### src/rtl/dsky_relay_decoder_pkg.sv
// Shared constants for the DSKY relay decoder: relay-word addresses,
// 5-bit relay digit codes, special digit values and DSKY_DIGITS slot indices.
package dsky_pkg;

  localparam logic [3:0] RW_R3LO  = 4'd1;
  localparam logic [3:0] RW_R3MID = 4'd2;
  localparam logic [3:0] RW_R2R3  = 4'd3;
  localparam logic [3:0] RW_R2LO  = 4'd4;
  localparam logic [3:0] RW_R2HI  = 4'd5;
  localparam logic [3:0] RW_R1LO  = 4'd6;
  localparam logic [3:0] RW_R1HI  = 4'd7;
  localparam logic [3:0] RW_R1D1  = 4'd8;
  localparam logic [3:0] RW_NOUN  = 4'd9;
  localparam logic [3:0] RW_VERB  = 4'd10;
  localparam logic [3:0] RW_MODE  = 4'd11;
  localparam logic [3:0] RW_LAMPS = 4'd12;

  localparam logic [4:0] RC_0     = 5'd21;
  localparam logic [4:0] RC_1     = 5'd3;
  localparam logic [4:0] RC_2     = 5'd25;
  localparam logic [4:0] RC_3     = 5'd27;
  localparam logic [4:0] RC_4     = 5'd15;
  localparam logic [4:0] RC_5     = 5'd30;
  localparam logic [4:0] RC_6     = 5'd28;
  localparam logic [4:0] RC_7     = 5'd19;
  localparam logic [4:0] RC_8     = 5'd29;
  localparam logic [4:0] RC_9     = 5'd31;
  localparam logic [4:0] RC_BLANK = 5'd0;

  localparam logic [3:0] DIGIT_BLANK = 4'hF;
  localparam logic [3:0] DIGIT_BAD   = 4'hE;

  localparam int NUM_DIGITS = 21;
  localparam int DG_MD1  = 0;
  localparam int DG_MD2  = 1;
  localparam int DG_VD1  = 2;
  localparam int DG_VD2  = 3;
  localparam int DG_ND1  = 4;
  localparam int DG_ND2  = 5;
  localparam int DG_R1D1 = 6;
  localparam int DG_R1D2 = 7;
  localparam int DG_R1D3 = 8;
  localparam int DG_R1D4 = 9;
  localparam int DG_R1D5 = 10;
  localparam int DG_R2D1 = 11;
  localparam int DG_R2D2 = 12;
  localparam int DG_R2D3 = 13;
  localparam int DG_R2D4 = 14;
  localparam int DG_R2D5 = 15;
  localparam int DG_R3D1 = 16;
  localparam int DG_R3D2 = 17;
  localparam int DG_R3D3 = 18;
  localparam int DG_R3D4 = 19;
  localparam int DG_R3D5 = 20;

endpackage

### src/rtl/dsky_relay_decoder_if.sv
// AGC-to-DSKY relay bundle: relay-word address, relay data and the
// verb/noun flash line. The AGC side drives (master), the DSKY listens (slave).
interface dsky_relay_decoder_if;
  logic RYWD12, RYWD13, RYWD14, RYWD16;
  logic RLYB01, RLYB02, RLYB03, RLYB04, RLYB05, RLYB06;
  logic RLYB07, RLYB08, RLYB09, RLYB10, RLYB11;
  logic VNFLSH;

  modport master (
    output RYWD12, RYWD13, RYWD14, RYWD16,
    output RLYB01, RLYB02, RLYB03, RLYB04, RLYB05, RLYB06,
    output RLYB07, RLYB08, RLYB09, RLYB10, RLYB11,
    output VNFLSH
  );

  modport slave (
    input RYWD12, RYWD13, RYWD14, RYWD16,
    input RLYB01, RLYB02, RLYB03, RLYB04, RLYB05, RLYB06,
    input RLYB07, RLYB08, RLYB09, RLYB10, RLYB11,
    input VNFLSH
  );
endinterface

### src/rtl/dsky_relay_decoder_digit_decode.sv
// Converts one 5-bit DSKY relay digit code into BCD; 0 is a blank digit,
// any unrecognised code reads as DIGIT_BAD.
module dsky_digit_decode
  import dsky_pkg::*;
(
  input  logic [4:0] i_code,
  output logic [3:0] o_bcd
);

  always_comb begin
    case (i_code)
      RC_0:     o_bcd = 4'd0;
      RC_1:     o_bcd = 4'd1;
      RC_2:     o_bcd = 4'd2;
      RC_3:     o_bcd = 4'd3;
      RC_4:     o_bcd = 4'd4;
      RC_5:     o_bcd = 4'd5;
      RC_6:     o_bcd = 4'd6;
      RC_7:     o_bcd = 4'd7;
      RC_8:     o_bcd = 4'd8;
      RC_9:     o_bcd = 4'd9;
      RC_BLANK: o_bcd = DIGIT_BLANK;
      default:  o_bcd = DIGIT_BAD;
    endcase
  end

endmodule

### src/rtl/dsky_relay_decoder.sv
// DSKY relay-word decoder: synchronizes and debounces the AGC relay lines,
// keeps the 12-word relay file and registers the decoded display. Option: VNFLSH_BLANK_EN.
module dsky_relay_decoder
  import dsky_pkg::*;
#(
  parameter int STABLE_CYCLES = 16,
  parameter int SYNC_STAGES   = 2
) (
  input  logic                   SIM_CLK,
  input  logic                   SIM_RST_n,
  dsky_relay_decoder_if.slave    relay,
  output logic [4*NUM_DIGITS-1:0] DSKY_DIGITS,
  output logic [2:0]             DSKY_PLUS,
  output logic [2:0]             DSKY_MINUS,
  output logic [10:0]            DSKY_LAMPS,
  output logic                   WORD_STB,
  output logic [3:0]             WORD_ADDR
);

  localparam logic [7:0] ACC_CNT = 8'(STABLE_CYCLES - 1);

  logic [15:0] w_raw;
  logic [15:0] r_sync [SYNC_STAGES];
  logic [14:0] w_pat;
  logic [3:0]  w_addr;
  logic [10:0] w_data;
  logic [14:0] r_prev;
  logic [7:0]  r_cnt;
  logic [7:0]  w_cnt_nx;
  logic        w_accept;

  logic [10:0] r_word  [1:12];
  logic [10:0] w_word_nx [1:12];
  logic [4:0]  w_code  [NUM_DIGITS];
  logic [3:0]  w_bcd   [NUM_DIGITS];
  logic [4*NUM_DIGITS-1:0] w_digits;

  logic [4*NUM_DIGITS-1:0] r_digits;
  logic [2:0]  r_plus, r_minus;
  logic [10:0] r_lamps;
  logic        r_stb;
  logic [3:0]  r_waddr;

  assign w_raw = {relay.RYWD16, relay.RYWD14, relay.RYWD13, relay.RYWD12,
                  relay.RLYB11, relay.RLYB10, relay.RLYB09, relay.RLYB08,
                  relay.RLYB07, relay.RLYB06, relay.RLYB05, relay.RLYB04,
                  relay.RLYB03, relay.RLYB02, relay.RLYB01, relay.VNFLSH};

  always_ff @(posedge SIM_CLK) begin
    if (!SIM_RST_n) begin
      for (int i = 0; i < SYNC_STAGES; i++) r_sync[i] <= '0;
    end else begin
      r_sync[0] <= w_raw;
      for (int i = 1; i < SYNC_STAGES; i++) r_sync[i] <= r_sync[i-1];
    end
  end

  assign w_pat  = r_sync[SYNC_STAGES-1][15:1];
  assign w_addr = w_pat[14:11];
  assign w_data = w_pat[10:0];

  // Stability filter: the accept point is hit only once per run of an unchanged pattern.
  always_comb begin
    if (w_pat != r_prev)       w_cnt_nx = 8'd0;
    else if (r_cnt == 8'hFF)   w_cnt_nx = 8'hFF;
    else                       w_cnt_nx = r_cnt + 8'd1;
  end

  assign w_accept = (w_cnt_nx == ACC_CNT) && (w_addr >= RW_R3LO) && (w_addr <= RW_LAMPS);

  always_comb begin
    for (int i = 1; i <= 12; i++) begin
      w_word_nx[i] = r_word[i];
      if (w_accept && (w_addr == 4'(i))) w_word_nx[i] = w_data;
    end
  end

  // Decode from the next-state word file so the display lands with WORD_STB.
  always_comb begin
    w_code[DG_MD1]  = w_word_nx[RW_MODE][9:5];
    w_code[DG_MD2]  = w_word_nx[RW_MODE][4:0];
    w_code[DG_VD1]  = w_word_nx[RW_VERB][9:5];
    w_code[DG_VD2]  = w_word_nx[RW_VERB][4:0];
    w_code[DG_ND1]  = w_word_nx[RW_NOUN][9:5];
    w_code[DG_ND2]  = w_word_nx[RW_NOUN][4:0];
    w_code[DG_R1D1] = w_word_nx[RW_R1D1][4:0];
    w_code[DG_R1D2] = w_word_nx[RW_R1HI][9:5];
    w_code[DG_R1D3] = w_word_nx[RW_R1HI][4:0];
    w_code[DG_R1D4] = w_word_nx[RW_R1LO][9:5];
    w_code[DG_R1D5] = w_word_nx[RW_R1LO][4:0];
    w_code[DG_R2D1] = w_word_nx[RW_R2HI][9:5];
    w_code[DG_R2D2] = w_word_nx[RW_R2HI][4:0];
    w_code[DG_R2D3] = w_word_nx[RW_R2LO][9:5];
    w_code[DG_R2D4] = w_word_nx[RW_R2LO][4:0];
    w_code[DG_R2D5] = w_word_nx[RW_R2R3][9:5];
    w_code[DG_R3D1] = w_word_nx[RW_R2R3][4:0];
    w_code[DG_R3D2] = w_word_nx[RW_R3MID][9:5];
    w_code[DG_R3D3] = w_word_nx[RW_R3MID][4:0];
    w_code[DG_R3D4] = w_word_nx[RW_R3LO][9:5];
    w_code[DG_R3D5] = w_word_nx[RW_R3LO][4:0];
  end

  for (genvar g = 0; g < NUM_DIGITS; g++) begin : g_dec
    dsky_digit_decode u_dec (
      .i_code (w_code[g]),
      .o_bcd  (w_bcd[g])
    );
  end

  always_comb begin
    for (int g = 0; g < NUM_DIGITS; g++) w_digits[4*g +: 4] = w_bcd[g];
`ifdef VNFLSH_BLANK_EN
    if (r_sync[SYNC_STAGES-1][0]) begin
      w_digits[4*DG_VD1 +: 4] = DIGIT_BLANK;
      w_digits[4*DG_VD2 +: 4] = DIGIT_BLANK;
      w_digits[4*DG_ND1 +: 4] = DIGIT_BLANK;
      w_digits[4*DG_ND2 +: 4] = DIGIT_BLANK;
    end
`endif
  end

  always_ff @(posedge SIM_CLK) begin
    if (!SIM_RST_n) begin
      r_prev   <= '0;
      r_cnt    <= '0;
      for (int i = 1; i <= 12; i++) r_word[i] <= '0;
      r_digits <= {NUM_DIGITS{DIGIT_BLANK}};
      r_plus   <= '0;
      r_minus  <= '0;
      r_lamps  <= '0;
      r_stb    <= 1'b0;
      r_waddr  <= '0;
    end else begin
      r_prev   <= w_pat;
      r_cnt    <= w_cnt_nx;
      for (int i = 1; i <= 12; i++) r_word[i] <= w_word_nx[i];
      r_digits <= w_digits;
      r_plus   <= {w_word_nx[RW_R3MID][10], w_word_nx[RW_R2HI][10], w_word_nx[RW_R1HI][10]};
      r_minus  <= {w_word_nx[RW_R3LO][10],  w_word_nx[RW_R2LO][10], w_word_nx[RW_R1LO][10]};
      r_lamps  <= w_word_nx[RW_LAMPS];
      r_stb    <= w_accept;
      if (w_accept) r_waddr <= w_addr;
    end
  end

  assign DSKY_DIGITS = r_digits;
  assign DSKY_PLUS   = r_plus;
  assign DSKY_MINUS  = r_minus;
  assign DSKY_LAMPS  = r_lamps;
  assign WORD_STB    = r_stb;
  assign WORD_ADDR   = r_waddr;

endmodule

### src/flat_wrapper.sv
// flat-port wrapper written by rule: the top's interface ports become plain ports
module dsky_relay_decoder_flat import dsky_pkg::*;
#(
  parameter int STABLE_CYCLES = 16,
  parameter int SYNC_STAGES   = 2
)
  (SIM_CLK, SIM_RST_n, DSKY_DIGITS, DSKY_PLUS, DSKY_MINUS, DSKY_LAMPS, WORD_STB, WORD_ADDR, relay_RYWD12, relay_RYWD13, relay_RYWD14, relay_RYWD16, relay_RLYB01, relay_RLYB02, relay_RLYB03, relay_RLYB04, relay_RLYB05, relay_RLYB06, relay_RLYB07, relay_RLYB08, relay_RLYB09, relay_RLYB10, relay_RLYB11, relay_VNFLSH);
  dsky_relay_decoder_if relay_i ();
  input  logic SIM_CLK;
  input  logic SIM_RST_n;
  output logic [4*NUM_DIGITS-1:0] DSKY_DIGITS;
  output logic [2:0] DSKY_PLUS;
  output logic [2:0] DSKY_MINUS;
  output logic [10:0] DSKY_LAMPS;
  output logic WORD_STB;
  output logic [3:0] WORD_ADDR;
  input wire logic [$bits(relay_i.RYWD12)-1:0] relay_RYWD12;
  input wire logic [$bits(relay_i.RYWD13)-1:0] relay_RYWD13;
  input wire logic [$bits(relay_i.RYWD14)-1:0] relay_RYWD14;
  input wire logic [$bits(relay_i.RYWD16)-1:0] relay_RYWD16;
  input wire logic [$bits(relay_i.RLYB01)-1:0] relay_RLYB01;
  input wire logic [$bits(relay_i.RLYB02)-1:0] relay_RLYB02;
  input wire logic [$bits(relay_i.RLYB03)-1:0] relay_RLYB03;
  input wire logic [$bits(relay_i.RLYB04)-1:0] relay_RLYB04;
  input wire logic [$bits(relay_i.RLYB05)-1:0] relay_RLYB05;
  input wire logic [$bits(relay_i.RLYB06)-1:0] relay_RLYB06;
  input wire logic [$bits(relay_i.RLYB07)-1:0] relay_RLYB07;
  input wire logic [$bits(relay_i.RLYB08)-1:0] relay_RLYB08;
  input wire logic [$bits(relay_i.RLYB09)-1:0] relay_RLYB09;
  input wire logic [$bits(relay_i.RLYB10)-1:0] relay_RLYB10;
  input wire logic [$bits(relay_i.RLYB11)-1:0] relay_RLYB11;
  input wire logic [$bits(relay_i.VNFLSH)-1:0] relay_VNFLSH;
  assign relay_i.RYWD12 = relay_RYWD12;
  assign relay_i.RYWD13 = relay_RYWD13;
  assign relay_i.RYWD14 = relay_RYWD14;
  assign relay_i.RYWD16 = relay_RYWD16;
  assign relay_i.RLYB01 = relay_RLYB01;
  assign relay_i.RLYB02 = relay_RLYB02;
  assign relay_i.RLYB03 = relay_RLYB03;
  assign relay_i.RLYB04 = relay_RLYB04;
  assign relay_i.RLYB05 = relay_RLYB05;
  assign relay_i.RLYB06 = relay_RLYB06;
  assign relay_i.RLYB07 = relay_RLYB07;
  assign relay_i.RLYB08 = relay_RLYB08;
  assign relay_i.RLYB09 = relay_RLYB09;
  assign relay_i.RLYB10 = relay_RLYB10;
  assign relay_i.RLYB11 = relay_RLYB11;
  assign relay_i.VNFLSH = relay_VNFLSH;
  dsky_relay_decoder #(.STABLE_CYCLES(STABLE_CYCLES), .SYNC_STAGES(SYNC_STAGES)) u_core (.SIM_CLK(SIM_CLK), .SIM_RST_n(SIM_RST_n), .relay(relay_i), .DSKY_DIGITS(DSKY_DIGITS), .DSKY_PLUS(DSKY_PLUS), .DSKY_MINUS(DSKY_MINUS), .DSKY_LAMPS(DSKY_LAMPS), .WORD_STB(WORD_STB), .WORD_ADDR(WORD_ADDR));
endmodule
### config.mk
export PLATFORM = ihp-sg13g2
export DESIGN_NAME = dsky_relay_decoder_flat
export DESIGN_NICKNAME = d
export VERILOG_FILES = /design/src/rtl/dsky_relay_decoder_pkg.sv /design/src/rtl/dsky_relay_decoder_if.sv /design/src/rtl/dsky_relay_decoder_digit_decode.sv /design/src/rtl/dsky_relay_decoder.sv /design/src/flat_wrapper.sv
export SDC_FILE = /design/constraint.sdc
export NUM_CORES = 1
export LEC_CHECK = 0
export BUFFER_PORTS_ARGS = -buffer_cell sg13g2_buf_2
export CAP_MARGIN = 40
export CORE_AREA = 18 18 292 295
export DETAILED_ROUTE_END_ITERATION = 10
export DIE_AREA = 0 0 310 313
export GPL_ROUTABILITY_DRIVEN = 1
export PLACE_DENSITY = 0.69
export REMOVE_ABC_BUFFERS = 1
export SYNTH_ARGS = -nofsm -noshare
export SYNTH_HDL_FRONTEND = slang
export SYNTH_SLANG_ARGS = --single-unit
### constraint.sdc
create_clock -name SIM_CLK -period 4.4 [get_ports SIM_CLK]
set_clock_uncertainty 0.15 [all_clocks]
set_input_delay 0.66 -clock SIM_CLK [delete_from_list [all_inputs] [get_ports SIM_CLK]]
set_output_delay 0.66 -clock SIM_CLK [all_outputs]
set_load 0.005 [all_outputs]
==> After elaboration in Yosys (flattened, before gate mapping) <==
Memory sizes are Yosys's and may differ from the RTL's. A register that Yosys moved wholly into a read port is not among the register bits.
Cells that the tools add are included.
{ "word_totals": {"ff_bits": 45, "elab_cells": 127, "in_bits": 18, "rom_bits": 2688, "mem_count": 23, "latch_bits": 0, "mem_bits_rw": 164, "out_inout_bits": 106} }
{ "op_classes": {"muxes": 30, "n_addsub": 1, "n_mul": 0, "n_bitwise": 14, "order_cmp": 2, "shifts": 0, "reduce_logical": 35, "div_mod_pow": 0, "eq_ne": 15} }
{ "mem_list": {"columns": ["name", "words", "word_bits", "read_ports", "rd_clocked_by_memory_dff", "wr", "line_no", "rtl"], "rows": [
  ["u_core.r_word", 12, 11, 12, 0, 12, "dsky_relay_decoder.sv:32", "logic [10:0] r_word [1:12];"],
  ["(name not given)", 32, 4, 1, 1, 0, "dsky_relay_decoder_digit_decode.sv:11", "case (i_code)"],
  ["(name not given)", 32, 4, 1, 1, 0, "dsky_relay_decoder_digit_decode.sv:11", null],
  ["(name not given)", 32, 4, 1, 1, 0, "dsky_relay_decoder_digit_decode.sv:11", null],
  ["(name not given)", 32, 4, 1, 1, 0, "dsky_relay_decoder_digit_decode.sv:11", null],
  ["(name not given)", 32, 4, 1, 1, 0, "dsky_relay_decoder_digit_decode.sv:11", null],
  ["17 more memories", null, null, null, null, null, null, null]
]} }
{ "ops": {"columns": ["cell", "n"], "rows": [
  ["$mux W11", 24],
  ["$mux W16", 2],
  ["$logic_not A1 Y1", 21],
  ["$eq A4 B4 Y1 const B", 5],
  ["$eq A4 B3 Y1 const B", 4],
  ["$mux W8", 2],
  ["$ne A15 B15 Y1", 1],
  ["$logic_and A1 B1 Y1", 14],
  ["$or A1 B1 Y1", 14],
  ["$add A8 B1 Y8 const B", 1],
  ["$eq A4 B2 Y1 const B", 2],
  ["$eq A8 B4 Y1 const B", 1],
  ["$eq A8 B8 Y1 const B", 1],
  ["$eq A4 B1 Y1 const B", 1],
  ["$ge A4 B1 Y1 const B", 1],
  ["$le A4 B4 Y1 const B", 1],
  ["$mux W1", 2]
]} }

==> Depth between registers and ports, before layout <==
{ "depth": {"depth_word": 9, "ltp_mapped": 13, "mapped_depth_nobuf": 8} }

==> Cells and area by module <==
A second synthesis with hierarchy kept.
{ "hier_totals": {"hier_cells": 1441, "hier_area_um2": 27072.2} }
{ "by_module_without_submodules": {"columns": ["module", "n_inst", "cells_per_inst", "area_each_um2"], "rows": [
  ["dsky_relay_decoder", 1, 952, 21413.5],
  ["dsky_digit_decode (u_core.g_dec[0].u_dec ...)", 20, 23, 264.8],
  ["dsky_digit_decode (u_core.g_dec[10].u_dec)", 1, 29, 362.8]
]} }

==> Worst setup path before layout <==
Ideal clock, no wire load.
{ "synth_path": {"path_kind": "register to register", "from": "memory u_core.r_sync[1][2] (netlist: u_core.r_sync[0][18])", "to": "register u_core.r_digits[76] (netlist: u_core.DSKY_DIGITS[76])", "stages_incl_launch_ff": 13, "arrival_time_ns": 1.566, "setup_time_ns": 0.123, "slack_ns": 2.561, "synth_period_minus_slack_ns": 1.839, "required_time_ns": 4.127, "path_cell_list": "dfrbpq_1 > buf_8 > xor2_1 > nor4_2 > nand4_1 > buf_2 > buf_8 > nor4_1 > buf_2 > mux2_1 > buf_2 > a221oi_1 > nand3b_1"} }
{ "synth_lines": {"columns": ["element", "line_no", "rtl"], "rows": [
  ["from (decl)", "dsky_relay_decoder.sv:23", "logic [15:0] r_sync [SYNC_STAGES];"],
  ["to (decl)", "dsky_relay_decoder.sv:38", "logic [4*NUM_DIGITS-1:0] r_digits;"]
]} }

==> flow_summary.ini <==
[run_status]
run_status = finished, final reports clean

[clock_network]
clkSlewWorstSetupHoldPaths_ns = 0.03
cts_sinks = 264
cts.hold.buffers_added = 0
cts_post_setup_buffers_inserted = 0
post_cts_resized = 0
cts-root-to-sink-buffers = 3
clock_tree.root_cell = sg13g2_buf_8
ctsHtreeMaxLevel = 3
tritoncts = done
cts_inserted_buffers = 42
clock_latency_ns = 0.33

[floorplanning]
coreArea_sq_um = 75500
num_tap_cells = 0
die_area_sq_um = 97000
start_util = 0.393
die-height_microns = 313
fp.dieW_microns = 310
rows = 73
num_io_pins = 124

[grt]
grt_max_degree = 9
grt_use_total = 0.0895
initial_antenna_violation_count = 1
overflow = 0
grt_pass1_wl_microns = 103000
number_of_global_route_vias_before_repair = 14417

[place]
dp_hpwl_microns = 52900
gp_congestion = 0.532
portBuffers = 122
dp.cells = 2248
preCtsSetupSlack_ns = 1.24

[power]
combPwrFrac = 0.031
ir_worst_vdd_mv = 3.70
clock_power_share = 0.398
power_density_normalized_to_cell_area_nw_per_um2 = 166
power.sequential.fraction = 0.571
power.share.switching = 0.160
power.static_leakage_nw = 2770
cellInternalPower_mw = 4.66
net-switching-power_mw = 0.886

[timing]
slew_at_the_pin_closest_to_its_max_slew_limit_ns = 0.918
post-route-worst-setup-slack_ns = 1.23
slew_headroom = 0.634
setup_total_negative_slack_ns = 0
min_period_ns = 3.17
timing.final.crit_share = 0.720
hold_viol = 0
maxSlewViolCount = 0
pins_over_their_fanout_limit = 0
setup_viol = 0
max_clock_freq_mhz = 315
grt_setup_unrepaired = false

[finish]
design.final.nets = 2310
insertedDiodeCount = 0
multi_input_area_sq_um = 13900
final-instance-count-excl-fill = 2297
nFillCells = 4622
area_growth_pct = 13.0
drive_above_1_share = 0.0849
register_area_sq_um = 12900

[route]
routed-via-count = 14794
drc_errors = 0
vias_per_cell = 6.44
drt_wl_total_microns = 67600
wl_per_cell_microns = 29.4
dr.pass1.iters = 5
initialDrtViolationCount = 1180
drtAntennaViolNets = 0

[yosys]
synth_most_common_cell = sg13g2_dfrbpq_1
yosysSeqAreaShare = 0.436
synth_common_cells = sg13g2_dfrbpq_1 (264), sg13g2_nand2_1 (188), sg13g2_a21oi_1 (184)
netlist_top_cells_area = sg13g2_dfrbpq_1 (44%), sg13g2_mux2_1 (5.9%), sg13g2_a21oi_1 (5.6%), sg13g2_o21ai_1 (4.7%), sg13g2_nand2_1 (4.6%)
synthesis.area_per_instance_sq_um = 15.2
synth-seq-cells = 264
synthesis.yosys.warnings = 3
synth_area_sq_um = 29700
synth_top_area_share = 0.436
dominantRegCellSynth = sg13g2_dfrbpq_1
syn_inst = 1955
synthDistinctLibCells = 37
yosysTopAreaCell = sg13g2_dfrbpq_1

[worst_setup_path]
reg2reg_depth = 11
r2r-start = u_core.r_sync[0][23]$_SDFF_PN0_
regToRegSetupSlack_ns = 1.23
start_kind = flop
reg2reg_to = u_core.DSKY_DIGITS[4]$_SDFF_PN1_
crit_path_required_time_ns = 4.44
critical_path_peak_fanout = 8
crit_path_category = reg2reg
critical_path.endpoint_type = flop
cp.arrival_ns = 3.21

[flow_run]
timing.max_cap.violations = 0

[hold_path]
worstHoldStart = u_core.r_sync[0][11]$_SDFF_PN0_
hold_class = reg2reg
whs_path_depth = 1
timing.hold.worst_endpoint = u_core.r_sync[0][27]$_SDFF_PN0_
## critical path, stage by stage (launching register included)
cell             delay, ns
sg13g2_dfrbpq_1       0.31
sg13g2_xor2_1         0.14
sg13g2_nor4_2         0.26
sg13g2_nand4_1        0.32
sg13g2_buf_1          0.22
sg13g2_buf_1          0.19
sg13g2_nor4_1         0.48
sg13g2_buf_1          0.31
sg13g2_buf_1          0.23
sg13g2_mux2_1         0.22
sg13g2_mux2_1         0.12
sg13g2_o21ai_1        0.08
## how the worst max path moves through the flow
stage | cells after the start | start | end | slack (ns)
floorplan | 7 | u_core.r_sync[0][17]$_SDFF_PN0_ | u_core.DSKY_DIGITS[45]$_SDFF_PN1_ | -0.76
global placement | 10 | u_core.r_sync[0][23]$_SDFF_PN0_ | u_core.DSKY_DIGITS[47]$_SDFF_PN1_ | 1.33
detailed placement | 10 | u_core.r_sync[0][23]$_SDFF_PN0_ | u_core.DSKY_DIGITS[47]$_SDFF_PN1_ | 1.24
CTS | 10 | u_core.r_sync[0][23]$_SDFF_PN0_ | u_core.DSKY_DIGITS[47]$_SDFF_PN1_ | 1.20
global route | 10 | u_core.r_sync[0][23]$_SDFF_PN0_ | u_core.DSKY_DIGITS[47]$_SDFF_PN1_ | 0.98
finish | 11 | u_core.r_sync[0][23]$_SDFF_PN0_ | u_core.DSKY_DIGITS[4]$_SDFF_PN1_ | 1.23
## layout by cell type (no fill, tap or decap), types with 6 or more instances in the layout
cell type and instances:
sg13g2_tiehi 264, sg13g2_and3_1 14, sg13g2_and4_1 13, sg13g2_buf_1 170
sg13g2_nor2b_1 38, sg13g2_buf_16 40, sg13g2_mux2_1 97, sg13g2_xnor2_1 7
sg13g2_nor2_1 120, sg13g2_inv_1 51, sg13g2_xor2_1 26, sg13g2_nand3_1 89
sg13g2_nand4_1 25, sg13g2_or2_1 23, sg13g2_o21ai_1 153, sg13g2_nand2_1 188
sg13g2_nor3_1 60, sg13g2_nand2b_1 46, sg13g2_a21oi_2 7, sg13g2_buf_8 11
sg13g2_a221oi_1 50, sg13g2_buf_2 125, sg13g2_nand3b_1 18, sg13g2_a22oi_1 37
sg13g2_a21o_1 35, sg13g2_and2_1 102, sg13g2_nor4_1 16, sg13g2_a21oi_1 184
sg13g2_nor4_2 6, sg13g2_dfrbpq_1 264
## metal layers
layer,track usage,up-vias,wire length (microns)
Metal1,-,7327,-
Metal2,0.223,6776,33400
Metal3,0.140,671,29900
Metal4,0.00410,20,4180
Metal5,0,-,109
## stage by stage
step	hold WS, ns	utilization	power, mW	instance area (sq um)
2_1_floorplan	0.0986	-	3.27	29100
3_3_place_gp	0.102	0.417	3.36	31500
3_5_place_dp	0.101	0.417	3.36	31500
4_1_cts	0.108	0.444	5.57	33500
5_1_grt	0.115	0.444	5.68	33500
6_report	0.108	0.444	5.55	33500
## cell type report
| cell class | count | share of cell area |
|---|---|---|
| Clock buffer | 49 | 0.0605 |
| Inverter | 51 | 0.00829 |
| Multi-Input combinational cell | 1372 | 0.416 |
| Sequential cell | 264 | 0.386 |
| Tie cell | 264 | 0.0572 |
| Timing Repair Buffer | 297 | 0.0721 |
## cells by family (layout without fill, tap and decap cells)
kind of cell	after synthesis	after routing	synth area share
flip-flops	264	264	0.436
AO/OA/AOI/OAI	466	466	0.160
AND/OR/NAND/NOR	773	773	0.232
buffers and inverters	318	397	0.0937
other	1	264	0.000245
XOR/XNOR	33	33	0.0162
multiplexers	100	100	0.0626
## state kept, by name (all words and copies together) (netlist names)
register,flops
u_core.DSKY_DIGITS,84
u_core.DSKY_LAMPS,11
u_core.DSKY_MINUS,2
u_core.DSKY_PLUS,2
u_core.WORD_ADDR,4
u_core.WORD_STB,1
u_core.r_cnt,8
u_core.r_prev,15
u_core.r_sync,30
u_core.r_word,107
## power groups by stage
stage	Sequential (mW)	Clock, mW	Combinational, mW
after global routing	3.16	2.33	0.192
after floorplan	3.20	0	0.0785
after CTS	3.16	2.24	0.167
after global placement	3.19	0	0.165
final	3.17	2.21	0.174
after detailed placement	3.19	0	0.167
Note: power is estimated with default switching activity, not from simulation.
